### config.mk
export PLATFORM = ihp-sg13g2
export DESIGN_NAME = alu_mdu_control
export DESIGN_NICKNAME = d
export VERILOG_FILES = /design/src/rtl/alu_pkg.sv /design/src/rtl/mdu_core.sv /design/src/rtl/alu_mdu_control.sv
export SDC_FILE = /design/constraint.sdc
export NUM_CORES = 1
export LEC_CHECK = 0
export ABC_AREA = 1
export BUFFER_PORTS_ARGS = -buffer_cell sg13g2_buf_2
export CELL_PAD_IN_SITES_DETAIL_PLACEMENT = 2
export CELL_PAD_IN_SITES_GLOBAL_PLACEMENT = 2
export CORE_UTILIZATION = 31
export CTS_CLUSTER_SIZE = 6
export DETAILED_ROUTE_END_ITERATION = 6
export PLACE_DENSITY_LB_ADDON = 0.1
export SLEW_MARGIN = 20
export SYNTH_ARGS = -nofsm -noshare
export SYNTH_HDL_FRONTEND = slang
export SYNTH_SLANG_ARGS = --single-unit
export TNS_END_PERCENT = 5
### constraint.sdc
create_clock -name clk -period 4.1 [get_ports clk]
set_input_delay 0.615 -clock clk [delete_from_list [all_inputs] [get_ports clk]]
set_output_delay 0.615 -clock clk [all_outputs]
set_load 0.05 [all_outputs]
### src/rtl/alu_pkg.sv
// Shared codes for the ALU decoder and the iterative multiply/divide unit.
package alu_pkg;

  // Main-decoder class for the EX stage
  localparam logic [1:0] ALUOP_ADD   = 2'b00;
  localparam logic [1:0] ALUOP_SUB   = 2'b01;
  localparam logic [1:0] ALUOP_RTYPE = 2'b10;
  localparam logic [1:0] ALUOP_OR    = 2'b11;

  // ALU select codes
  localparam logic [3:0] ALU_AND  = 4'b0000;
  localparam logic [3:0] ALU_OR   = 4'b0001;
  localparam logic [3:0] ALU_ADD  = 4'b0010;
  localparam logic [3:0] ALU_XOR  = 4'b0011;
  localparam logic [3:0] ALU_SUB  = 4'b0110;
  localparam logic [3:0] ALU_SLT  = 4'b0111;
  localparam logic [3:0] ALU_SLL  = 4'b1000;
  localparam logic [3:0] ALU_SRL  = 4'b1001;
  localparam logic [3:0] ALU_SRA  = 4'b1010;
  localparam logic [3:0] ALU_NOR  = 4'b1100;
  localparam logic [3:0] ALU_SLTU = 4'b1111;

  // R-type function codes
  localparam logic [5:0] FUNCT_SLL   = 6'b000000;
  localparam logic [5:0] FUNCT_SRL   = 6'b000010;
  localparam logic [5:0] FUNCT_SRA   = 6'b000011;
  localparam logic [5:0] FUNCT_MFHI  = 6'b010000;
  localparam logic [5:0] FUNCT_MTHI  = 6'b010001;
  localparam logic [5:0] FUNCT_MFLO  = 6'b010010;
  localparam logic [5:0] FUNCT_MTLO  = 6'b010011;
  localparam logic [5:0] FUNCT_MULT  = 6'b011000;
  localparam logic [5:0] FUNCT_MULTU = 6'b011001;
  localparam logic [5:0] FUNCT_DIV   = 6'b011010;
  localparam logic [5:0] FUNCT_DIVU  = 6'b011011;
  localparam logic [5:0] FUNCT_AND   = 6'b100100;
  localparam logic [5:0] FUNCT_OR    = 6'b100101;
  localparam logic [5:0] FUNCT_XOR   = 6'b100110;
  localparam logic [5:0] FUNCT_NOR   = 6'b100111;
  localparam logic [5:0] FUNCT_SLT   = 6'b101010;
  localparam logic [5:0] FUNCT_SLTU  = 6'b101011;

  // MDU sequencer states
  typedef enum logic [1:0] {IDLE, MUL, DIV, FIX} mdu_state_e;

  // Any HI/LO-related funct: mfhi/mthi/mflo/mtlo (0100xx) or mult/div (0110xx)
  function automatic logic is_mdu_funct(input logic [5:0] f);
    return (f[5:2] == 4'b0100) || (f[5:2] == 4'b0110);
  endfunction

  // Functs that launch an iterative operation; f[1] = divide, f[0] = unsigned
  function automatic logic is_muldiv_funct(input logic [5:0] f);
    return (f[5:2] == 4'b0110);
  endfunction

endpackage

### src/rtl/mdu_core.sv
// Iterative multiply/divide unit owning the architectural HI/LO registers.
// Radix-2 shift-add multiply and restoring divide on operand magnitudes,
// followed by one sign-correction cycle that commits the result to HI/LO.
module mdu_core
  import alu_pkg::*;
#(
  parameter int WIDTH = 32
) (
  input  logic             clk,
  input  logic             reset,
  input  logic             start,
  input  logic [1:0]       op,       // [1] divide, [0] unsigned
  input  logic [WIDTH-1:0] src_a,
  input  logic [WIDTH-1:0] src_b,
  input  logic             wr_hi,
  input  logic             wr_lo,
  input  logic [WIDTH-1:0] wr_data,
  output logic [WIDTH-1:0] hi,
  output logic [WIDTH-1:0] lo,
  output logic             busy,
  output logic             done
);

  localparam int CNT_W = (WIDTH > 1) ? $clog2(WIDTH) : 1;

  mdu_state_e state, state_nxt;

  logic [WIDTH-1:0] acc;       // product high half / partial remainder
  logic [WIDTH-1:0] quo;       // multiplier shifting out / quotient shifting in
  logic [WIDTH-1:0] opnd;      // multiplicand or divisor magnitude
  logic [CNT_W-1:0] cnt;
  logic             is_div;
  logic             neg_lo;    // negate product / quotient in FIX
  logic             neg_hi;    // negate remainder in FIX
  logic             div_zero;

  logic signed [WIDTH-1:0] a_s, b_s;
  logic                    sign_a, sign_b;
  logic [WIDTH-1:0]        mag_a, mag_b;

  logic [WIDTH:0]          shifted, add_x, add_y, sum;
  logic                    add_cin, div_ok;

  logic [2*WIDTH-1:0]      prod_fix;
  logic [WIDTH-1:0]        q_fix, r_fix;

  // Operand magnitudes for signed ops; unsigned ops pass straight through
  always_comb begin
    a_s    = src_a;
    b_s    = src_b;
    sign_a = ~op[0] & a_s[WIDTH-1];
    sign_b = ~op[0] & b_s[WIDTH-1];
    mag_a  = sign_a ? -src_a : src_a;
    mag_b  = sign_b ? -src_b : src_b;
  end

  // The single WIDTH+1-bit adder: add multiplicand, or trial-subtract divisor
  always_comb begin
    shifted = {acc, quo[WIDTH-1]};
    if (state == DIV) begin
      add_x   = shifted;
      add_y   = ~{1'b0, opnd};
      add_cin = 1'b1;
    end else begin
      add_x   = {1'b0, acc};
      add_y   = quo[0] ? {1'b0, opnd} : '0;
      add_cin = 1'b0;
    end
    sum    = add_x + add_y + {{WIDTH{1'b0}}, add_cin};
    // shifted < 2*divisor, so a set top bit always fits; else the sign decides
    div_ok = shifted[WIDTH] | ~sum[WIDTH];
  end

  // Sign correction and divide-by-zero override applied in FIX
  always_comb begin
    prod_fix = neg_lo ? -{acc, quo} : {acc, quo};
    q_fix    = div_zero ? '1 : (neg_lo ? -quo : quo);
    r_fix    = neg_hi ? -acc : acc;
  end

  // Sequencer next state
  always_comb begin
    state_nxt = state;
    case (state)
      IDLE:    if (start) state_nxt = op[1] ? DIV : MUL;
      MUL,
      DIV:     if (cnt == '0) state_nxt = FIX;
      default: state_nxt = IDLE;
    endcase
  end

  // State, iteration registers and architectural HI/LO
  always_ff @(posedge clk) begin
    if (reset) begin
      state    <= IDLE;
      acc      <= '0;
      quo      <= '0;
      opnd     <= '0;
      cnt      <= '0;
      is_div   <= 1'b0;
      neg_lo   <= 1'b0;
      neg_hi   <= 1'b0;
      div_zero <= 1'b0;
      hi       <= '0;
      lo       <= '0;
      done     <= 1'b0;
    end else begin
      state <= state_nxt;
      done  <= (state == FIX);
      case (state)
        IDLE: begin
          if (start) begin
            acc      <= '0;
            quo      <= mag_a;
            opnd     <= mag_b;
            cnt      <= CNT_W'(WIDTH - 1);
            is_div   <= op[1];
            neg_lo   <= sign_a ^ sign_b;
            neg_hi   <= sign_a;
            div_zero <= (src_b == '0);
          end
          if (wr_hi) hi <= wr_data;
          if (wr_lo) lo <= wr_data;
        end
        MUL: begin
          acc <= sum[WIDTH:1];
          quo <= {sum[0], quo[WIDTH-1:1]};
          cnt <= cnt - 1'b1;
        end
        DIV: begin
          acc <= div_ok ? sum[WIDTH-1:0] : shifted[WIDTH-1:0];
          quo <= {quo[WIDTH-2:0], div_ok};
          cnt <= cnt - 1'b1;
        end
        default: begin
          if (is_div) begin
            hi <= r_fix;
            lo <= q_fix;
          end else begin
            {hi, lo} <= prod_fix;
          end
        end
      endcase
    end
  end

  assign busy = (state != IDLE);

endmodule

### src/rtl/alu_mdu_control.sv
// EX-stage ALU control: decodes alu_op/funct into an ALU select, routes
// HI/LO moves, launches the iterative MDU and stalls HI/LO users while busy.
module alu_mdu_control
  import alu_pkg::*;
#(
  parameter int WIDTH = 32,
  parameter int SEL_W = 4
) (
  input  logic             clk,
  input  logic             reset,
  input  logic [1:0]       alu_op,
  input  logic [5:0]       funct,
  input  logic             valid,
  input  logic [WIDTH-1:0] src_a,
  input  logic [WIDTH-1:0] src_b,
  output logic [SEL_W-1:0] select,
  output logic             illegal,
  output logic             stall,
  output logic             busy,
  output logic             done,
  output logic [WIDTH-1:0] hi,
  output logic [WIDTH-1:0] lo,
  output logic             use_hilo,
  output logic [WIDTH-1:0] hilo_result
);

  logic [3:0] sel_code;
  logic       r_type, mdu_instr, start, wr_hi, wr_lo;

  // ALU operation decode
  always_comb begin
    sel_code = ALU_AND;
    illegal  = 1'b0;
    case (alu_op)
      ALUOP_ADD: sel_code = ALU_ADD;
      ALUOP_SUB: sel_code = ALU_SUB;
      ALUOP_OR:  sel_code = ALU_OR;
      default: begin
        casez (funct)
          6'b10000?:   sel_code = ALU_ADD;
          6'b10001?:   sel_code = ALU_SUB;
          FUNCT_AND:   sel_code = ALU_AND;
          FUNCT_OR:    sel_code = ALU_OR;
          FUNCT_XOR:   sel_code = ALU_XOR;
          FUNCT_NOR:   sel_code = ALU_NOR;
          FUNCT_SLT:   sel_code = ALU_SLT;
          FUNCT_SLTU:  sel_code = ALU_SLTU;
          FUNCT_SLL:   sel_code = ALU_SLL;
          FUNCT_SRL:   sel_code = ALU_SRL;
          FUNCT_SRA:   sel_code = ALU_SRA;
          default: begin
            if (is_mdu_funct(funct)) sel_code = ALU_ADD;
            else                     illegal  = 1'b1;
          end
        endcase
      end
    endcase
  end

  assign select = SEL_W'(sel_code);

  // HI/LO instruction handling: stall while the MDU is occupied
  always_comb begin
    r_type      = valid & (alu_op == ALUOP_RTYPE);
    mdu_instr   = r_type & is_mdu_funct(funct);
    stall       = busy & mdu_instr;
    start       = mdu_instr & is_muldiv_funct(funct) & ~busy & ~reset;
    wr_hi       = r_type & (funct == FUNCT_MTHI) & ~busy & ~reset;
    wr_lo       = r_type & (funct == FUNCT_MTLO) & ~busy & ~reset;
    use_hilo    = r_type & ((funct == FUNCT_MFHI) | (funct == FUNCT_MFLO));
    hilo_result = '0;
    if (use_hilo & ~stall) hilo_result = (funct == FUNCT_MFHI) ? hi : lo;
  end

  mdu_core #(
    .WIDTH (WIDTH)
  ) u_mdu_core (
    .clk     (clk),
    .reset   (reset),
    .start   (start),
    .op      (funct[1:0]),
    .src_a   (src_a),
    .src_b   (src_b),
    .wr_hi   (wr_hi),
    .wr_lo   (wr_lo),
    .wr_data (src_a),
    .hi      (hi),
    .lo      (lo),
    .busy    (busy),
    .done    (done)
  );

endmodule

### ihp-sg13g2_excerpts/config.mk
# From ihp-sg13g2/config.mk (excerpt)
# A value set with ?= is a default, which the design's own settings replace.
export DONT_USE_CELLS += \
sg13g2_lgcp_1 \
sg13g2_sighold \
sg13g2_slgcp_1 \
sg13g2_dfrbp_2
export IO_PLACER_V ?= Metal2
export IO_PLACER_H ?= Metal3
export CORE_MARGIN ?= 17.5
export PLACE_DENSITY ?= 0.65
export MIN_ROUTING_LAYER    ?= Metal2
export MAX_ROUTING_LAYER    ?= Metal5
### ihp-sg13g2_excerpts/tech.lef
# From ihp-sg13g2/lef/sg13g2_tech.lef (excerpt)
LAYER Metal1
  TYPE ROUTING ;
  DIRECTION HORIZONTAL ;
  PITCH 0.42 ;
  WIDTH 0.16 ;
END Metal1
LAYER Metal2
  TYPE ROUTING ;
  DIRECTION VERTICAL ;
  PITCH 0.48 ;
  WIDTH 0.20 ;
END Metal2
LAYER Metal3
  TYPE ROUTING ;
  DIRECTION HORIZONTAL ;
  PITCH 0.42 ;
  WIDTH 0.20 ;
END Metal3
LAYER Metal4
  TYPE ROUTING ;
  DIRECTION VERTICAL ;
  PITCH 0.48 ;
  WIDTH 0.20 ;
END Metal4
LAYER Metal5
  TYPE ROUTING ;
  DIRECTION HORIZONTAL ;
  PITCH 0.42 ;
  WIDTH 0.20 ;
END Metal5
# From ihp-sg13g2/lef/sg13g2_stdcell.lef (excerpt)
SITE CoreSite
  CLASS CORE ;
  SIZE 0.48 BY 3.78 ;
END CoreSite
### ihp-sg13g2_excerpts/setRC.tcl
# From ihp-sg13g2/setRC.tcl (excerpt)
# Resistance in kohm and capacitance in pF, per um of wire. Final timing uses extracted values instead.
set_layer_rc -layer Metal2 -resistance 2.53519E-03 -capacitance 1.69121E-04
set_layer_rc -layer Metal3 -resistance 1.54329E-03 -capacitance 1.82832E-04
set_layer_rc -layer Metal4 -resistance 6.31424E-04 -capacitance 1.66454E-04
set_layer_rc -layer Metal5 -resistance 6.84051E-04 -capacitance 8.57431E-05
set_wire_rc -signal -resistance 2.07259E-03 -capacitance 1.73072E-04
set_wire_rc -clock -resistance 2.48603E-03 -capacitance 1.44812E-04
### ihp-sg13g2_excerpts/cells.lib
/* Parts of the Liberty data used for synthesis and timing (excerpt, values as in the source).
   Cells: for some kinds of gate, the type with the most instances after synthesis (run 1). It also
   covers part of the worst setup path after layout (run 1). Some of that path's arcs have their
   delay table, with only the index points near the path's slews and loads. Where several tables fit
   an arc's edges, the slowest sets its delay; tables that set no delay on this path are left out.
   Everything else is left out. */
/* ihp-sg13g2/lib/sg13g2_stdcell_typ_1p20V_25C.lib */
library (sg13g2_stdcell_typ_1p20V_25C) {
  delay_model : table_lookup;
  capacitive_load_unit (1,pf);
  leakage_power_unit : "1pW";
  time_unit : "1ns";
  voltage_unit : "1V";
  input_threshold_pct_fall : 50;
  input_threshold_pct_rise : 50;
  nom_temperature : 25;
  nom_voltage : 1.2;
  output_threshold_pct_fall : 50;
  output_threshold_pct_rise : 50;
  slew_lower_threshold_pct_fall : 20;
  slew_lower_threshold_pct_rise : 20;
  slew_upper_threshold_pct_fall : 80;
  slew_upper_threshold_pct_rise : 80;
  operating_conditions (sg13g2_stdcell_typ_1p20V_25C) {
    process : 1;
    temperature : 25;
    voltage : 1.2;
  }
  lu_table_template (TIMING_DELAY_7x7ds1) {
    variable_1 : input_net_transition;
    variable_2 : total_output_net_capacitance;
  }
  cell (sg13g2_a21oi_1) {
    area : 9.072;
    cell_leakage_power : 114.477;
    pin (Y) {
      direction : "output";
      function : "!((A1*A2)+B1)";
      max_capacitance : 0.3;
    }
    pin (A1) {
      direction : "input";
      capacitance : 0.00301392;
    }
    pin (A2) {
      direction : "input";
      capacitance : 0.00304949;
    }
    pin (B1) {
      direction : "input";
      capacitance : 0.00287829;
    }
  }
  cell (sg13g2_a21oi_2) {
    area : 14.5152;
    pin (Y) {
      direction : "output";
      function : "!((A1*A2)+B1)";
      max_capacitance : 0.6;
      timing () {
        related_pin : "B1";
        timing_sense : negative_unate;
        timing_type : combinational;
        when : "(A1 * !A2)";
        cell_rise (TIMING_DELAY_7x7ds1) {
          index_1 ("0.0186, 0.0966");
          index_2 ("0.001, 0.0468, 0.078");
          values ( \
            "0.0401992, 0.177198, 0.267732", \
            "0.0660543, 0.212434, 0.303201" \
          );
        }
      }
    }
    pin (A1) {
      direction : "input";
      capacitance : 0.00581304;
    }
    pin (A2) {
      direction : "input";
      capacitance : 0.00608028;
    }
    pin (B1) {
      direction : "input";
      capacitance : 0.00564011;
    }
  }
  cell (sg13g2_buf_1) {
    area : 7.2576;
    pin (X) {
      direction : "output";
      function : "A";
      max_capacitance : 0.3;
      timing () {
        related_pin : "A";
        timing_sense : positive_unate;
        timing_type : combinational;
        cell_rise (TIMING_DELAY_7x7ds1) {
          index_1 ("0.0186, 0.0966, 0.174");
          index_2 ("0.001, 0.0234");
          values ( \
            "0.0497009, 0.115315", \
            "0.0829743, 0.149228", \
            "0.103788, 0.170779" \
          );
        }
      }
    }
    pin (A) {
      direction : "input";
      capacitance : 0.00226339;
    }
  }
  cell (sg13g2_dfrbpq_1) {
    area : 48.9888;
    pin (Q) {
      direction : "output";
      function : "IQ";
      max_capacitance : 0.3;
      timing () {
        related_pin : "CLK";
        timing_sense : non_unate;
        timing_type : rising_edge;
        cell_fall (TIMING_DELAY_7x7ds1) {
          index_1 ("0.0186, 0.0966");
          index_2 ("0.001, 0.0234");
          values ( \
            "0.154285, 0.209118", \
            "0.191894, 0.246853" \
          );
        }
      }
    }
    pin (CLK) {
      direction : "input";
      capacitance : 0.00276968;
    }
    pin (D) {
      direction : "input";
      capacitance : 0.00141962;
    }
    pin (RESET_B) {
      direction : "input";
      capacitance : 0.00508666;
    }
    ff (IQ,IQN) {
      clear : "RESET_B'";
      clocked_on : "CLK";
      next_state : "D";
    }
  }
  cell (sg13g2_inv_2) {
    area : 7.2576;
    pin (Y) {
      direction : "output";
      function : "!(A)";
      max_capacitance : 0.6;
      timing () {
        related_pin : "A";
        timing_sense : negative_unate;
        timing_type : combinational;
        cell_rise (TIMING_DELAY_7x7ds1) {
          index_1 ("0.0186, 0.0966");
          index_2 ("0.001, 0.0468");
          values ( \
            "0.0178818, 0.0843021", \
            "0.0336635, 0.126716" \
          );
        }
      }
    }
    pin (A) {
      direction : "input";
      capacitance : 0.00567488;
    }
  }
  cell (sg13g2_nand2_1) {
    area : 7.2576;
    cell_leakage_power : 81.2456;
    pin (Y) {
      direction : "output";
      function : "!(A*B)";
      max_capacitance : 0.3;
    }
    pin (A) {
      direction : "input";
      capacitance : 0.00288593;
    }
    pin (B) {
      direction : "input";
      capacitance : 0.00297812;
    }
  }
  cell (sg13g2_nand2_2) {
    area : 10.8864;
    pin (Y) {
      direction : "output";
      function : "!(A*B)";
      max_capacitance : 0.6;
      timing () {
        related_pin : "A";
        timing_sense : negative_unate;
        timing_type : combinational;
        cell_fall (TIMING_DELAY_7x7ds1) {
          index_1 ("0.0186, 0.0966, 0.174");
          index_2 ("0.001, 0.0468");
          values ( \
            "0.027759, 0.128487", \
            "0.0486642, 0.169885", \
            "0.0604594, 0.205843" \
          );
        }
      }
    }
    pin (A) {
      direction : "input";
      capacitance : 0.00559162;
    }
    pin (B) {
      direction : "input";
      capacitance : 0.00571313;
    }
  }
  cell (sg13g2_nor2_1) {
    area : 7.2576;
    cell_leakage_power : 82.9235;
    pin (Y) {
      direction : "output";
      function : "!(A+B)";
      max_capacitance : 0.3;
    }
    pin (A) {
      direction : "input";
      capacitance : 0.00304068;
    }
    pin (B) {
      direction : "input";
      capacitance : 0.00291906;
    }
  }
  cell (sg13g2_nor2_2) {
    area : 10.8864;
    pin (Y) {
      direction : "output";
      function : "!(A+B)";
      max_capacitance : 0.3;
      timing () {
        related_pin : "B";
        timing_sense : negative_unate;
        timing_type : combinational;
        cell_rise (TIMING_DELAY_7x7ds1) {
          index_1 ("0.0186, 0.0966");
          index_2 ("0.001, 0.0234, 0.039");
          values ( \
            "0.0310609, 0.0993172, 0.144975", \
            "0.0515849, 0.133242, 0.179925" \
          );
        }
      }
    }
    pin (A) {
      direction : "input";
      capacitance : 0.00580332;
    }
    pin (B) {
      direction : "input";
      capacitance : 0.00560432;
    }
  }
  cell (sg13g2_o21ai_1) {
    area : 9.072;
    cell_leakage_power : 126.64;
    pin (Y) {
      direction : "output";
      function : "!((A1+A2)*B1)";
      max_capacitance : 0.3;
      timing () {
        related_pin : "A2";
        timing_sense : negative_unate;
        timing_type : combinational;
        cell_fall (TIMING_DELAY_7x7ds1) {
          index_1 ("0.0186, 0.0966");
          index_2 ("0.001, 0.0234");
          values ( \
            "0.0393224, 0.133673", \
            "0.0625656, 0.168741" \
          );
        }
      }
    }
    pin (A1) {
      direction : "input";
      capacitance : 0.00337155;
    }
    pin (A2) {
      direction : "input";
      capacitance : 0.0033406;
    }
    pin (B1) {
      direction : "input";
      capacitance : 0.00320963;
    }
  }
}
## After elaboration in Yosys (flattened, before gate mapping)

Cells that the tools add are included.
Widths: inputs -> output; s select.

- Mux-type cells: 35
- Equal/unequal tests: 26
- Bitwise gates (word level): 26
- Reductions and logical operators: 18
- Add/subtract/negate cells: 8

Operators by type and width:

| kind | count |
|---|---|
| $mux 32 | 15 |
| $pmux 32 s3 | 2 |
| $neg 32->32 | 4 |
| $pmux 32 s2 | 2 |
| $mux 33 | 2 |
| $mux 64 | 1 |
| $neg 64->64 | 1 |
| $pmux 4 s11 | 1 |
| $eq 6x6->1 const B | 6 |
| $add 33x1->33 | 1 |
| $add 33x33->33 | 1 |
| $not 32->33 | 1 |
| $logic_not 32->1 | 1 |
| $eq 6x5->1 const B | 4 |
| $and 1x1->1 | 16 |
| $eq 6x2->1 const B | 2 |
| $pmux 4 s3 | 1 |
| $reduce_and 2->1 | 6 |
| $reduce_or 11->1 | 1 |
| $eq 5x5->1 const B | 2 |
| $pmux 5 s2 | 1 |
| $eq 2x2->1 const B | 4 |
| $eq 4x3->1 const B | 2 |
| $mux 2 | 4 |
| 18 further kinds | 32 |

- Register bits after elaboration: 172
- Output and inout bits: 105
- Word-level logic and storage cells: 125
- Input bits: 75

## Logic depth before layout (Yosys ltp)

Gate-level depths: netlist (run 1).

- Depth in word-level cells: 8
- Gate-level depth with buffers: 45
- Gate-level depth less buffers: 42

## Modules after synthesis

From an unflattened synthesis (run 1), not the netlist that was laid out.

- Cells, all modules: 2179
- Area, all modules: 26428.5 um^2

Modules (own cells, without submodules):

| module | area an instance (um^2) | cells each | instances | seq. area each (um^2) |
|---|---|---|---|---|
| mdu_core | 24704.8 | 2005 | 1 | 8426.1 |
| alu_mdu_control | 1723.7 | 174 | 1 | 0.0 |

## Worst setup path after synthesis (run 1)

OpenSTA, ideal clock, no wires.

- Kind: input to register
- Start: input port src_a[0]
- End: register u_mdu_core.quo[30]
- Setup time: 139 ps
- Buffers on the path: 2
- Required time: 3961 ps
- Slack: 718 ps
- Data arrival time: 3244 ps
- Stages: 33
- Cell sequence: buf_4 nor2_2 nand3b_1 nor3_1 inv_2 nor2_2 nand2_1 or2_1 buf_2 nor2_2 inv_2 nor3_1 nand2b_2 nor3_2 inv_2 nor3_1 nand2b_2 nor3_1 nand2b_2 nor2_1 nand2b_2 nor2_1 inv_1 nor2_1 inv_2 nor3_1 nand2_1 nor2_2 nand2_1 nand2_1 xnor2_1 nand2_1 a221oi_1

- Longest elaborated chain between the ends: 4

RTL lines:

| element | line | RTL |
|---|---|---|
| start, declared | alu_mdu_control.sv:14 | `input logic [WIDTH-1:0] src_a,` |
| $neg 32->32 | mdu_core.sv:53 | `mag_a = sign_a ? -src_a : src_a;` |
| $mux 32 | mdu_core.sv:53 |  |
| $mux 32 | mdu_core.sv:112 | `if (start) begin` |
| $pmux 32 s3 | mdu_core.sv:110 | `case (state)` |
| end signal, assigned | mdu_core.sv:114 | `quo <= mag_a;` |
| end signal, assigned | mdu_core.sv:127 | `quo <= {sum[0], quo[WIDTH-1:1]};` |
| end signal, assigned | mdu_core.sv:132 | `quo <= {quo[WIDTH-2:0], div_ok};` |
| end, declared | mdu_core.sv:29 | `logic [WIDTH-1:0] quo;` |

No other way between the ends. The select of a mux whose other input is x is not followed.
A chain may end at the register's enable or synchronous reset.

## Final worst setup path (run 1)

- Start: register u_mdu_core.quo[3]
- End: register u_mdu_core.hi[21]

- Longest elaborated chain between the ends: 4

RTL lines:

| element | line | RTL |
|---|---|---|
| $neg 64->64 | mdu_core.sv:76 | `prod_fix = neg_lo ? -{acc, quo} : {acc, quo};` |
| $mux 64 | mdu_core.sv:76 |  |
| $mux 32 | mdu_core.sv:136 | `if (is_div) begin` |
| $pmux 32 s2 | mdu_core.sv:110 |  |
| end signal, assigned | mdu_core.sv:122 | `if (wr_hi) hi <= wr_data;` |
| end signal, assigned | mdu_core.sv:137 | `hi <= r_fix;` |
| end signal, assigned | mdu_core.sv:140 | `{hi, lo} <= prod_fix;` |
| end, declared | mdu_core.sv:18 | `output logic [WIDTH-1:0] hi,` |

No other way between the ends.

## Cells and area after synthesis (run 1), for the excerpt's cell types

Cells by type:

| cell type | count | area of all instances (um^2) |
|---|---|---|
| a21oi_1 | 348 | 3157.1 |
| nor2_1 | 305 | 2213.6 |
| nand2_1 | 268 | 1945.0 |
| o21ai_1 | 186 | 1687.4 |
| buf_1 | 176 | 1277.3 |
| dfrbpq_1 | 172 | 8426.1 |
| nor2_2 | 23 | 250.4 |
| nand2_2 | 19 | 206.8 |
| inv_2 | 11 | 79.8 |
| a21oi_2 | 6 | 87.1 |
| other types (26) | 681 | 7036.2 |
| total | 2195 | 26366.8 |

## Worst setup path after layout (run 1), arc by arc

Extracted parasitics: loads include the wires, and delays are computed at the effective capacitance, not at the whole load.

- Kind: register to register
- Clock arrival at the launching flip-flop: 0.3127 ns

Arcs:

| cell type | timing arc | transitions | input wire delay (ns) | slew at the input (ns) | load capacitance (pF) | cell delay (ns) | output arrival (ns) |
|---|---|---|---|---|---|---|---|
| dfrbpq_1 | CLK->Q | rise->fall | 0.0000 | 0.0221 | 0.0211 | 0.2049 | 0.5176 |
| inv_2 | A->Y | fall->rise | 0.0004 | 0.0723 | 0.0144 | 0.0534 | 0.5713 |
| nand4_1 | D->Y | rise->fall | 0.0002 | 0.0443 | 0.0053 | 0.1261 | 0.6976 |
| buf_2 | A->X | fall->fall | 0.0000 | 0.0948 | 0.0154 | 0.1160 | 0.8136 |
| nor2_2 | B->Y | fall->rise | 0.0003 | 0.0374 | 0.0132 | 0.0748 | 0.8887 |
| nand2_2 | A->Y | rise->fall | 0.0002 | 0.0754 | 0.0110 | 0.0681 | 0.9570 |
| nor2_2 | B->Y | fall->rise | 0.0001 | 0.0521 | 0.0116 | 0.0748 | 1.0319 |
| nand3_1 | C->Y | rise->fall | 0.0001 | 0.0702 | 0.0145 | 0.1576 | 1.1896 |
| nor2_2 | A->Y | fall->rise | 0.0002 | 0.1413 | 0.0158 | 0.1231 | 1.3130 |
| nand2_2 | A->Y | rise->fall | 0.0002 | 0.0938 | 0.0155 | 0.0860 | 1.3991 |
| nor2_2 | A->Y | fall->rise | 0.0002 | 0.0671 | 0.0147 | 0.0975 | 1.4968 |
| nand2_2 | A->Y | rise->fall | 0.0001 | 0.0837 | 0.0140 | 0.0786 | 1.5754 |
| [... 20 more ...] | - | - | - | - | - | - | - |
| nor2_2 | A->Y | fall->rise | 0.0005 | 0.0725 | 0.0123 | 0.0918 | 3.1146 |
| nand2_2 | A->Y | rise->fall | 0.0002 | 0.0754 | 0.0087 | 0.0625 | 3.1773 |
| nand2_2 | A->Y | fall->rise | 0.0001 | 0.0516 | 0.0387 | 0.0908 | 3.2682 |
| buf_1 | A->X | rise->rise | 0.0008 | 0.0972 | 0.0063 | 0.0987 | 3.3676 |
| nand2_2 | A->Y | rise->fall | 0.0000 | 0.0370 | 0.0204 | 0.0773 | 3.4449 |
| inv_4 | A->Y | fall->rise | 0.0001 | 0.0740 | 0.0259 | 0.0502 | 3.4952 |
| nand2_2 | A->Y | rise->fall | 0.0006 | 0.0417 | 0.0207 | 0.0796 | 3.5755 |
| a21oi_2 | B1->Y | fall->rise | 0.0006 | 0.0752 | 0.0283 | 0.1444 | 3.7205 |
| buf_1 | A->X | rise->rise | 0.0003 | 0.1424 | 0.0105 | 0.1236 | 3.8444 |
| buf_1 | A->X | rise->rise | 0.0002 | 0.0542 | 0.0052 | 0.0773 | 3.9218 |
| o21ai_1 | A2->Y | rise->fall | 0.0000 | 0.0317 | 0.0035 | 0.0538 | 3.9756 |
| a21oi_1 | A1->Y | fall->rise | 0.0000 | 0.0466 | 0.0029 | 0.0673 | 4.0430 |

- Data arrival time: 4.0430 ns
- Required time: 4.2988 ns
- Slack: 0.2558 ns

==> impl_summary.txt, run 1 <==
----------------------------------------------------
[Synth]
  Seq cells post-synth ... ~170
  Share of the synthesized area in the top cell type ... 32.0%
  Count of different cell masters after synthesis ... 36
  Warnings, synthesis ... 1
  Largest family of logic cells by synthesized area ... simple AND/OR/NAND/NOR gates
  Dominant register cell in the synthesized netlist ... dfrbpq_1
  Proportion of synthesized chip area in sequential cells ... between 30% and 40%
  Largest cells by area after synthesis ... dfrbpq_1 (32%), a21oi_1 (12%), nor2_1 (8.4%)
  Library cell with the largest summed area after synthesis ... dfrbpq_1
  Cells after synthesis ... 2195
  Post-Syn Area ... about 0.026 sq mm
  Area share of xor/xnor cells in the synthesized design ... under 10%
  Area fraction in and, or, nand and nor cells after synthesis ... 27.4%
  Post-synthesis mux area share ... 0%
  Synthesized-area fraction occupied by ao, oa, aoi and oai cells ... roughly a quarter
  Avg Cell Area, Syn ... ~12 sq um

[Clock network]
  Clock tree from TritonCTS ... built
  Clock Latency Late Sink ... 320 ps
  Clock net sink count ... ~170
  Num CTS Buffers ... 49
  Clk root buf ... buf_16
  Maximum clock insertion buffer count ... 3
  CTS H-Tree Depth ... 5
  Clock-pin slew on the worst setup and hold paths ... about 20 ps

[Finish]
  Final Instance Area ... about 0.031 sq mm
  Share of final-layout standard cells stronger than drive strength 1 ... 12.6%
  Leading cell types in the layout, fill and taps excluded ... a21oi_1 (347), nor2_1 (303), nand2_1 (263), buf_1 (212), buf_2 (190)
  Most common cell after layout, fill and taps aside ... a21oi_1
  Diode insertion count for antenna repair ... 0
  Filler cell count in the final layout ... a little over 6000
  Synth-to-Final Area Change ... 18.9%
  Final layout net count ... roughly 2700

[Critical path]
  Buf/Inv on CP ... 9
  Most repeated library cell on the critical path ... nor2_2
  Crit start category ... flip-flop
  WS Path Type ... reg2reg
  Element type at the critical path end ... flip-flop
  CP arrival ... 4040 ps
  Worst stage delay on the critical path ... approximately 200 ps
  Worst Path Required ... between 4000 and 5000 ps
  Crit Path Max Fanout ... 6
  Top delay family on crit path ... simple AND/OR/NAND/NOR gates
  Slowest cell on crit path ... dfrbpq_1

[Power]
  Internal cell power ... between 5 and 6 mW
  Maximum vdd ir drop ... 0.00959 V
  Leakage power total ... 3320 nW
  Power Total ... about 9.5 mW
  PwrDens ... 302 mW/mm^2
  Switching power of the nets ... roughly 3.7 mW
  Sequential power share ... about 34%
  Switching portion of total power ... between 30% and 40%
  Clock power share ... 26.1%
  Power share of the combinational group ... between 40% and 50%

[Route]
  Via-per-instance ratio ... about 6
  Routed WL per cell ... between 30 and 40 um
  DRT Wirelength ... between 80000 and 90000 um
  Count of antenna-violating nets left after detailed routing ... 0
  DRC violation total after the first TritonRoute iteration ... slightly below 1000
  Number of detailed-route iterations in the first pass ... 5
  DRC errors left ... 0
  Via count ... between 15000 and 20000

[Floorplanning]
  Die width ... about 330 um
  Die Height ... 327 um
  Tap cell count ... 0
  Placement Rows ... 76
  Core ar. ... 0.0837 sq mm
  Die area ... 0.107 sq mm
  Initial Utilization ... between 30% and 40%
  Top-level port count ... 180

[Timing]
  Number of failing setup endpoints in the final timing report ... 0
  Minimum clock period ... approximately 3800 ps
  Number of hold-slack violations in the final timing report ... 0
  RSZ-0062 raised after global routing ... true
  Maximum clock skew at final layout ... around 25 ps
  Slew at the pin with the worst max-slew slack ... slightly above 500 ps
  Post-route clock period utilization ... between 90% and 100%
  Worst relative slew slack ... roughly 80%
  Number of max-fanout violations in the final report ... 1
  Peak clock frequency supported by timing ... between 200 and 300 MHz
  Slew Limit Fails ... 0

[Global routing]
  First-pass GRT wire length ... 128000 um
  Overall overflow remaining after global route ... 0
  Maximum number of pins on one net before global-route repair ... 17
  Via count of the first global-routing pass ... 16678
  Antenna violations before repair ... 0
  All-Layer GR Usage ... 10.5%

[Hold path]
  Type of the most critical hold path ... reg2reg

[Run status]
  Result of the run ... finished with violations
  Violated checks ... fanout limit

[Placed design]
  Detail Placement HPWL ... approximately 71000 um
  Post-place instance area ... 0.0288 sq mm
  Final GP Congestion ... about 0.48
  Count of port buffers added during placement ... between 150 and 200

[Job]
  Max-cap viol count ... 0

----------------------------------------------------
## area by class of cell
type / count / area [sq um] / area share [%]
Multi-Input combinational cell: 1610 / 14900 / 47.6
Clock inverter: 12 / 65.3 / 0.208
Sequential cell: 172 / 8430 / 26.9
Clock buffer: 49 / 2220 / 7.09
Timing Repair Buffer: 407 / 3340 / 10.7
Inverter: 194 / 1130 / 3.61
Tie cell: 172 / 1250 / 3.98
## worst min-delay path, delay by kind of cell (launching register included)
| family | cells | cell delay [ps] |
|---|---|---|
| flip-flops | 1 | 170 |
| buffers and inverters | 1 | 30 |
| AO/OA/AOI/OAI | 1 | 50 |
## cells by family (layout without fill, tap and decap cells)
kind of cell,after synthesis,in the layout
AO/OA/AOI/OAI,633,633
other,1,172
flip-flops,172,172
buffers and inverters,412,662
AND/OR/NAND/NOR,882,882
XOR/XNOR,95,95
## layer usage
metal   vias to the layer above  global-route usage, %  wire length (um)
Metal1                     8080                      -                 -
Metal2                     7499                   27.0             47100
Metal3                      298                   15.7             35900
Metal4                        3                  0.576              2860
Metal5                        -                      0                27
## synthesized netlist by cell type, types with 35 or more instances
library cell,number
nand3_1,72
a21oi_1,348
xor2_1,35
o21ai_1,186
nor2_1,305
inv_1,177
buf_1,176
nor3_1,36
nand2b_1,66
nand2_1,268
xnor2_1,60
a221oi_1,85
dfrbpq_1,172
## power groups by stage
stage / combinational (mW) / sequential [mW] / clock (mW)
finish: 3.82 / 3.17 / 2.47
floorplan: 2.74 / 3.01 / 0
global placement: 3.62 / 3.17 / 0
detailed placement: 3.71 / 3.18 / 0
global route: 4.30 / 3.21 / 2.59
CTS: 3.73 / 3.17 / 2.50
## per-stage QoR
| stage | hold slack (ps) | TNS, ps | instances | util [%] | setup WS (ps) |
|---|---|---|---|---|---|
| after floorplan | 267 | 0 | 2366 | - | 718 |
| after global placement | 283 | 0 | 2527 | 34.4 | 248 |
| after detailed placement | 289 | 0 | 2527 | 34.4 | 38.0 |
| after CTS | 295 | 0 | 2588 | 37.1 | 120 |
| after global routing | 314 | -485 | 2616 | 37.5 | -71.6 |
| final | 294 | 0 | 2616 | 37.5 | 256 |
## state kept, by name, indices dropped and copies added (netlist names)
register and cells:
u_mdu_core.hi 32, u_mdu_core.lo 32, u_mdu_core.div_zero 1, u_mdu_core.state 2, u_mdu_core.quo 32, u_mdu_core.neg_lo 1, u_mdu_core.done 1, u_mdu_core.opnd 32
u_mdu_core.acc 32, u_mdu_core.is_div 1, u_mdu_core.cnt 5, u_mdu_core.neg_hi 1
## worst paths after layout
check / slack, ps / endpoint / from / cells after the start
setup / recovery: 260 / u_mdu_core.hi[21] / u_mdu_core.quo[3] / 43
hold / removal: 290 / u_mdu_core.neg_hi / u_mdu_core.neg_hi / 2
setup reg to reg: 260 / u_mdu_core.hi[21] / u_mdu_core.quo[3] / 43
hold reg to reg: 290 / u_mdu_core.neg_hi / u_mdu_core.neg_hi / 2
## timing repair
item,CTS,global route
hold buffers,0,0
setup endpoints to repair,0,65
setup buffers,0,28
endpoints found under the hold margin,0,0
gates resized for setup,0,20
Power figures use the tool's default switching activity.
==> run 2: changes to the inputs <==
--- a/config.mk
+++ b/config.mk
@@ -5,10 +5,10 @@
 export SDC_FILE = /design/constraint.sdc
 export NUM_CORES = 1
 export LEC_CHECK = 0
-export ABC_AREA = 1
 export BUFFER_PORTS_ARGS = -buffer_cell sg13g2_buf_2
 export CELL_PAD_IN_SITES_DETAIL_PLACEMENT = 2
 export CELL_PAD_IN_SITES_GLOBAL_PLACEMENT = 2
+export CORE_MARGIN = 20
 export CORE_UTILIZATION = 31
 export CTS_CLUSTER_SIZE = 6
 export DETAILED_ROUTE_END_ITERATION = 6
==> run 2 against run 1 <==
First-iteration DRC count is 27% lower. Utilization is 1.9 points lower. Largest cell class unchanged. The flow still finishes with violations (fanout limit). Die area up 14%. Global-route usage fell by 0.81 points. Highest routed layer unchanged. Clock skew is 8.1 ps lower. Sequential cell count unchanged. Sequential share of layout area fell by 1.5 points. Largest power group is now clock. Synthesized area grew 12%. Synthesized cell count up 6.7%.
==> impl_summary.txt, run 2 <==
----------------------------------------------------
[Floorplanning]
  Die area ... roughly 0.12 sq mm
  Core ar. ... 0.0932 sq mm
  Tap cell count ... 0
  Top-level port count ... 180
  Die Height ... 349 um
  Placement Rows ... 80
  Initial Utilization ... a little under a third
  Die width ... ~350 um

[Finish]
  Final layout net count ... ~2700
  Area taken by multi-input logic gates ... between 0.015 and 0.02 sq mm
  Diode insertion count for antenna repair ... 0
  Synth-to-Final Area Change ... 12.2%
  Most common cell after layout, fill and taps aside ... nand2_1
  Leading cell types in the layout, fill and taps excluded ... nand2_1 (267), nor2_1 (247), a21oi_1 (232), buf_1 (224), o21ai_1 (214)
  Final Instance Area ... around 0.033 sq mm
  Filler cell count in the final layout ... around 6700
  Total area of sequential cells ... 0.00843 sq mm
  Share of final-layout standard cells stronger than drive strength 1 ... roughly a tenth

[Synth]
  Warnings, synthesis ... 1
  Largest cells by area after synthesis ... dfrbpq_1 (29%), a21oi_1 (7.1%), o21ai_1 (6.6%)
  Avg Cell Area, Syn ... between 10 and 15 sq um
  Library cell with the largest summed area after synthesis ... dfrbpq_1
  Post-synth top cells ... nand2_1 (267), nor2_1 (247), a21oi_1 (232)
  Proportion of synthesized chip area in sequential cells ... ~29%
  Cells after synthesis ... between 2000 and 2500
  Leading cell type by number of instances after synthesis ... nand2_1
  Share of the synthesized area in the top cell type ... between 20% and 30%
  Dominant register cell in the synthesized netlist ... dfrbpq_1
  Post-Syn Area ... between 0.02 and 0.03 sq mm
  Count of different cell masters after synthesis ... 39
  Seq cells post-synth ... approximately 170

[Route]
  Count of antenna-violating nets left after detailed routing ... 0
  Routed WL per cell ... 34.3 um
  Via-per-instance ratio ... 6.20
  DRC errors left ... 0
  Number of detailed-route iterations in the first pass ... 5
  DRC violation total after the first TritonRoute iteration ... 709
  Via count ... 16465
  DRT Wirelength ... between 90000 and 100000 um

[Power]
  PwrDens ... between 150 and 200 mW/mm^2
  Leakage power total ... roughly 3800 nW
  Maximum vdd ir drop ... between 0.004 and 0.005 V

[Timing]
  Number of max-fanout violations in the final report ... 1
  Worst relative slew slack ... a little over 70%
  Setup TNS after final layout ... 0 ps
  Minimum clock period ... approximately 3300 ps
  Setup WS post-layout ... slightly above 800 ps
  Number of hold-slack violations in the final timing report ... 0
  Peak clock frequency supported by timing ... approximately 300 MHz
  Number of failing setup endpoints in the final timing report ... 0
  Slew at the pin with the worst max-slew slack ... 726 ps
  RSZ-0062 raised after global routing ... false
  Post-route clock period utilization ... 80.1%
  Slew Limit Fails ... 0
  Maximum clock skew at final layout ... roughly 17 ps

[Critical path]
  Crit Path Max Fanout ... 8
  Buf/Inv on CP ... 5
  Worst stage delay on the critical path ... between 300 and 400 ps
  Top delay family on crit path ... simple AND/OR/NAND/NOR gates
  Slowest cell on crit path ... a221oi_1
  Element type at the critical path end ... flip-flop
  Most repeated library cell on the critical path ... buf_1
  Crit start category ... flip-flop
  Worst Path Required ... between 4000 and 5000 ps
  Crit path cell chain ... buf_1, nand2b_2, buf_1, buf_1, mux2_1, a21o_1, o21ai_1, nand4_1, a221oi_1, or4_1, nand3_1, buf_1, buf_1, nor2_2, nand2_1, a221oi_1
  CP arrival ... about 3500 ps
  WS Path Type ... reg2reg
  R2R Setup Slk ... between 800 and 900 ps

[Placed design]
  Post-place instance area ... between 0.03 and 0.04 sq mm
  Final GP Congestion ... a little under 0.5
  Count of port buffers added during placement ... between 150 and 200
  Setup WS pre-CTS ... approximately 850 ps
  Detail Placement HPWL ... ~75000 um

[Clock network]
  Num CTS Buffers ... 49
  Clock net sink count ... around 170
  CTS-repair resized insts ... 0
  Clock tree from TritonCTS ... built
  CTS H-Tree Depth ... 5
  Maximum clock insertion buffer count ... 3
  Clock Latency Late Sink ... around 320 ps
  Setup bufs post-CTS ... 0
  Clock-pin slew on the worst setup and hold paths ... around 20 ps
  Number of buffers inserted for hold repair after clock tree synthesis ... 0
  Clk root buf ... buf_16

[Job]
  Max-cap viol count ... 0

[Global routing]
  Overall overflow remaining after global route ... 0
  Antenna violations before repair ... 0
  Maximum number of pins on one net before global-route repair ... 17
  Via count of the first global-routing pass ... ~18000
  All-Layer GR Usage ... 9.73%
  First-pass GRT wire length ... approximately 140000 um

[Run status]
  Violated checks ... fanout limit
  Result of the run ... finished with violations

[Hold path]
  Type of the most critical hold path ... reg2reg

----------------------------------------------------
## run 2: cell count changes in the layout (fill, tap and decap cells not counted), sizes merged, moves of 30 or more
cell and delta:
a22oi +66, a21oi -118, nor3 +30, xnor2 +71, inv -107, nor2 -77
## run 2: final timing paths
path	start	endpoint	cells after the start
worst max-delay path	u_mdu_core.state[1]	u_mdu_core.acc[25]	16
worst min-delay path	u_mdu_core.opnd[27]	u_mdu_core.opnd[27]	2
worst max register to register	u_mdu_core.state[1]	u_mdu_core.acc[25]	16
worst min register to register	u_mdu_core.opnd[27]	u_mdu_core.opnd[27]	2
## run 2: logic make-up (layout without fill, tap and decap cells)
group,after synthesis,after routing,synth area share (%)
flops,172,172,28.5
buf+inv,415,557,12.5
other cells,1,172,0.0246
xor+xnor,190,190,9.33
mux,28,28,1.72
compound gates,635,635,22.0
simple gates,902,902,25.9
## run 2: worst reg2reg max path, delay by kind of cell (launching register included)
kind,cells,stage delay [ps]
flip-flops,1,230
buffers and inverters,5,870
AND/OR/NAND/NOR,6,1040
AO/OA/AOI/OAI,4,830
multiplexers,1,180
## run 2: cell type report
type | instances | area share, %
timing repair buffer | 409 | 9.98
tie | 172 | 3.76
sequential | 172 | 25.4
clock inverter | 12 | 0.197
multi-input combinational | 1755 | 52.5
clock buffer | 49 | 6.70
inverter | 87 | 1.44
## run 2: power breakdown
part,switching [mW],internal [mW],total (mW)
combinational,0.734,0.363,1.10
sequential,0.0773,2.39,2.47
clock,0.734,1.74,2.48
total,1.55,4.49,6.04
## run 2: through the flow
step	cells	hold slack, ps	utilization, %	total power [mW]
after floorplan	2514	277	-	3.33
after global placement	2595	278	33.1	3.55
after detailed placement	2595	287	33.1	3.58
after CTS	2656	294	35.6	6.07
after global routing	2656	322	35.6	6.29
final	2656	288	35.6	6.04
## run 2: layer usage
| metal | routed length (um) | global-route usage (%) |
|---|---|---|
| Metal5 | 10 | 0 |
| Metal4 | 935 | 0.0589 |
| Metal3 | 40600 | 15.8 |
| Metal2 | 49700 | 23.9 |
==> run 3: changes to the inputs <==
--- a/config.mk
+++ b/config.mk
@@ -5,6 +5,7 @@
 export SDC_FILE = /design/constraint.sdc
 export NUM_CORES = 1
 export LEC_CHECK = 0
+export ABC_AREA = 1
 export BUFFER_PORTS_ARGS = -buffer_cell sg13g2_buf_2
 export CELL_PAD_IN_SITES_DETAIL_PLACEMENT = 2
 export CELL_PAD_IN_SITES_GLOBAL_PLACEMENT = 2
==> constraint.sdc (replaced) <==
create_clock -name clk -period 3.3 [get_ports clk]
set_input_delay 0.495 -clock clk [delete_from_list [all_inputs] [get_ports clk]]
set_output_delay 0.495 -clock clk [all_outputs]
set_load 0.05 [all_outputs]
==> run 3 against run 2 <==
Clock skew increased by 22 ps. Hold slack improved by 9.0 ps. Global-route usage increased by 1.0 points. Utilization increased by 5.0 points. Cell count increased by 9.0%. Sequential cell count unchanged. Routed wire length increased by 0.99%. Largest power group is now combinational cells. Critical path type unchanged. The flow finishes with violations (fanout limit, setup timing).
==> impl_summary.txt, run 3 (synthesis results as in run 1) <==
----------------------------------------------------
[Critical path]
  Levels on crit path ... 44
  Path depth of the worst reg2reg path ... 44
  Most repeated library cell on the critical path ... buf_1
  Crit Path Max Fanout ... 2
  Crit start category ... flip-flop
  Worst stage delay on the critical path ... approximately 200 ps
  Start point of the critical path ... u_mdu_core.quo[0]
  WS Path Type ... reg2reg
  Worst Path Required ... 3500 ps
  Top delay family on crit path ... buffers and inverters
  Reg-to-reg endpoint ... u_mdu_core.lo[17]
  CP arrival ... ~4000 ps
  Slowest cell on crit path ... dfrbpq_2
  R2R Setup Slk ... -510 ps
  Source of the worst register-to-register timing path ... u_mdu_core.quo[0]
  Element type at the critical path end ... flip-flop
  Buf/Inv on CP ... 27
  Critical path destination ... u_mdu_core.lo[17]

[Run status]
  Violated checks ... fanout limit, setup timing
  Result of the run ... finished with violations

[Global routing]
  Antenna violations before repair ... 0
  First-pass GRT wire length ... between 100000 and 150000 um
  Via count of the first global-routing pass ... between 15000 and 20000
  All-Layer GR Usage ... between 10% and 20%
  Maximum number of pins on one net before global-route repair ... 17
  Overall overflow remaining after global route ... 0

[Timing]
  Number of max-fanout violations in the final report ... 1
  Number of failing setup endpoints in the final timing report ... 31
  Setup TNS after final layout ... -5110 ps
  Maximum clock skew at final layout ... roughly 38 ps
  Post-route clock period utilization ... 115%
  Slew Limit Fails ... 0
  Worst Hold Slack ... ~300 ps
  Minimum clock period ... around 3800 ps
  Setup WS post-layout ... -509 ps
  Number of hold-slack violations in the final timing report ... 0
  Slew at the pin with the worst max-slew slack ... approximately 500 ps
  RSZ-0062 raised after global routing ... true
  Peak clock frequency supported by timing ... between 200 and 300 MHz
  Worst relative slew slack ... 80.2%

[Route]
  Count of antenna-violating nets left after detailed routing ... 0
  WL Metal2 ... around 52000 um
  Via count ... 16991
  Max layer used ... Metal4
  Metal4 routed WL ... between 3000 and 4000 um
  DRC errors left ... 0
  Via-per-instance ratio ... a little under 6
  Number of detailed-route iterations in the first pass ... 5
  DRC violation total after the first TritonRoute iteration ... a little under 900
  DRT Wirelength ... 92100 um
  Wire length on Metal3 ... around 37000 um
  Routed WL per cell ... between 30 and 40 um

[Floorplanning]
  Placement Rows ... 76
  Tap cell count ... 0
  Core ar. ... between 0.08 and 0.09 sq mm
  Die Height ... between 300 and 400 um
  Initial Utilization ... a little under a third
  Die width ... approximately 330 um
  Top-level port count ... between 150 and 200
  Die area ... between 0.1 and 0.15 sq mm

[Finish]
  Synth-to-Final Area Change ... 28.7%
  Share of final-layout standard cells stronger than drive strength 1 ... 15.1%
  Final layout net count ... just under 3000
  Leading cell types in the layout, fill and taps excluded ... buf_1 (441), a21oi_1 (331), nor2_1 (298), nand2_1 (236), buf_2 (216)
  Most common cell after layout, fill and taps aside ... buf_1
  Diode insertion count for antenna repair ... 0

[Hold path]
  Type of the most critical hold path ... reg2reg

[Placed design]
  Detail Placement HPWL ... roughly 74000 um
  Count of port buffers added during placement ... around 180
  Final GP Congestion ... about 0.55

[Clock network]
  Clock Latency Late Sink ... 340 ps
  CTS H-Tree Depth ... 5
  Maximum clock insertion buffer count ... 3
  Clk root buf ... buf_16
  Clock net sink count ... 172
  Clock-pin slew on the worst setup and hold paths ... roughly 20 ps
  Clock tree from TritonCTS ... built
  Num CTS Buffers ... 49

[Power]
  Power Total ... approximately 13 mW
  PwrDens ... ~370 mW/mm^2
  Maximum vdd ir drop ... around 0.018 V
  Leakage power total ... roughly 3200 nW

[Job]
  Max-cap viol count ... 0

----------------------------------------------------
==> run 3: through the flow <==
stage | setup WS (ps) | cell area (sq um) | cells | util (%)
CTS | -57.0 | 33400 | 2862 | 39.8
global route | -742 | 33900 | 2895 | 40.5
detailed placement | -498 | 30600 | 2752 | 36.6
global placement | -345 | 30600 | 2751 | 36.6
floorplan | 37.8 | 27600 | 2366 | -
finish | -509 | 33900 | 2895 | 40.5
==> run 3: worst min path at each step <==
| stage | from | to | slack, ps | depth (start not counted) |
|---|---|---|---|---|
| after floorplan | u_mdu_core.neg_hi | u_mdu_core.neg_hi | 270 | 2 |
| after CTS | u_mdu_core.neg_hi | u_mdu_core.neg_hi | 300 | 2 |
| after global routing | src_a[27] | u_mdu_core.hi[27] | 250 | 3 |
| after global placement | u_mdu_core.neg_hi | u_mdu_core.neg_hi | 280 | 2 |
| final | u_mdu_core.neg_hi | u_mdu_core.neg_hi | 300 | 2 |
| after detailed placement | u_mdu_core.neg_hi | u_mdu_core.neg_hi | 290 | 2 |
==> run 3: worst register-to-register path: cells and delay by family, from the launching register on <==
family          cells  stage delay [ps]
xor+xnor            1              120
flops               1              200
simple gates       14             1130
compound gates      2              280
buf+inv            27             1960
==> run 3: cell type report <==
type,count,area [sq um]
multi-input combinational,1610,15200
fill,6065,49800
clock buffer,49,2220
clock inverter,12,65.3
inverter,194,1140
tie,172,1250
timing repair buffer,686,5650
sequential,172,8430
==> run 3: per-layer routing <==
| layer | GRT usage [%] | vias to the layer above |
|---|---|---|
| Metal3 | 15.5 | 316 |
| Metal5 | 0 | - |
| Metal2 | 28.2 | 8041 |
| Metal1 | - | 8634 |
| Metal4 | 0.699 | 0 |
==> run 3: power breakdown <==
| group | internal (mW) | switching [mW] |
|---|---|---|
| Clock | 2.16 | 0.904 |
| Sequential | 3.52 | 0.409 |
| Combinational | 2.08 | 3.65 |
| Total | 7.76 | 4.96 |
==> run 3: timing repair <==
| action | CTS | global route |
|---|---|---|
| setup endpoints to repair | 63 | 79 |
| cloned | 0 | 0 |
| resized for setup | 19 | 80 |
| pin swaps | 4 | 15 |
| hold buffers | 0 | 0 |
| setup buffers | 49 | 51 |
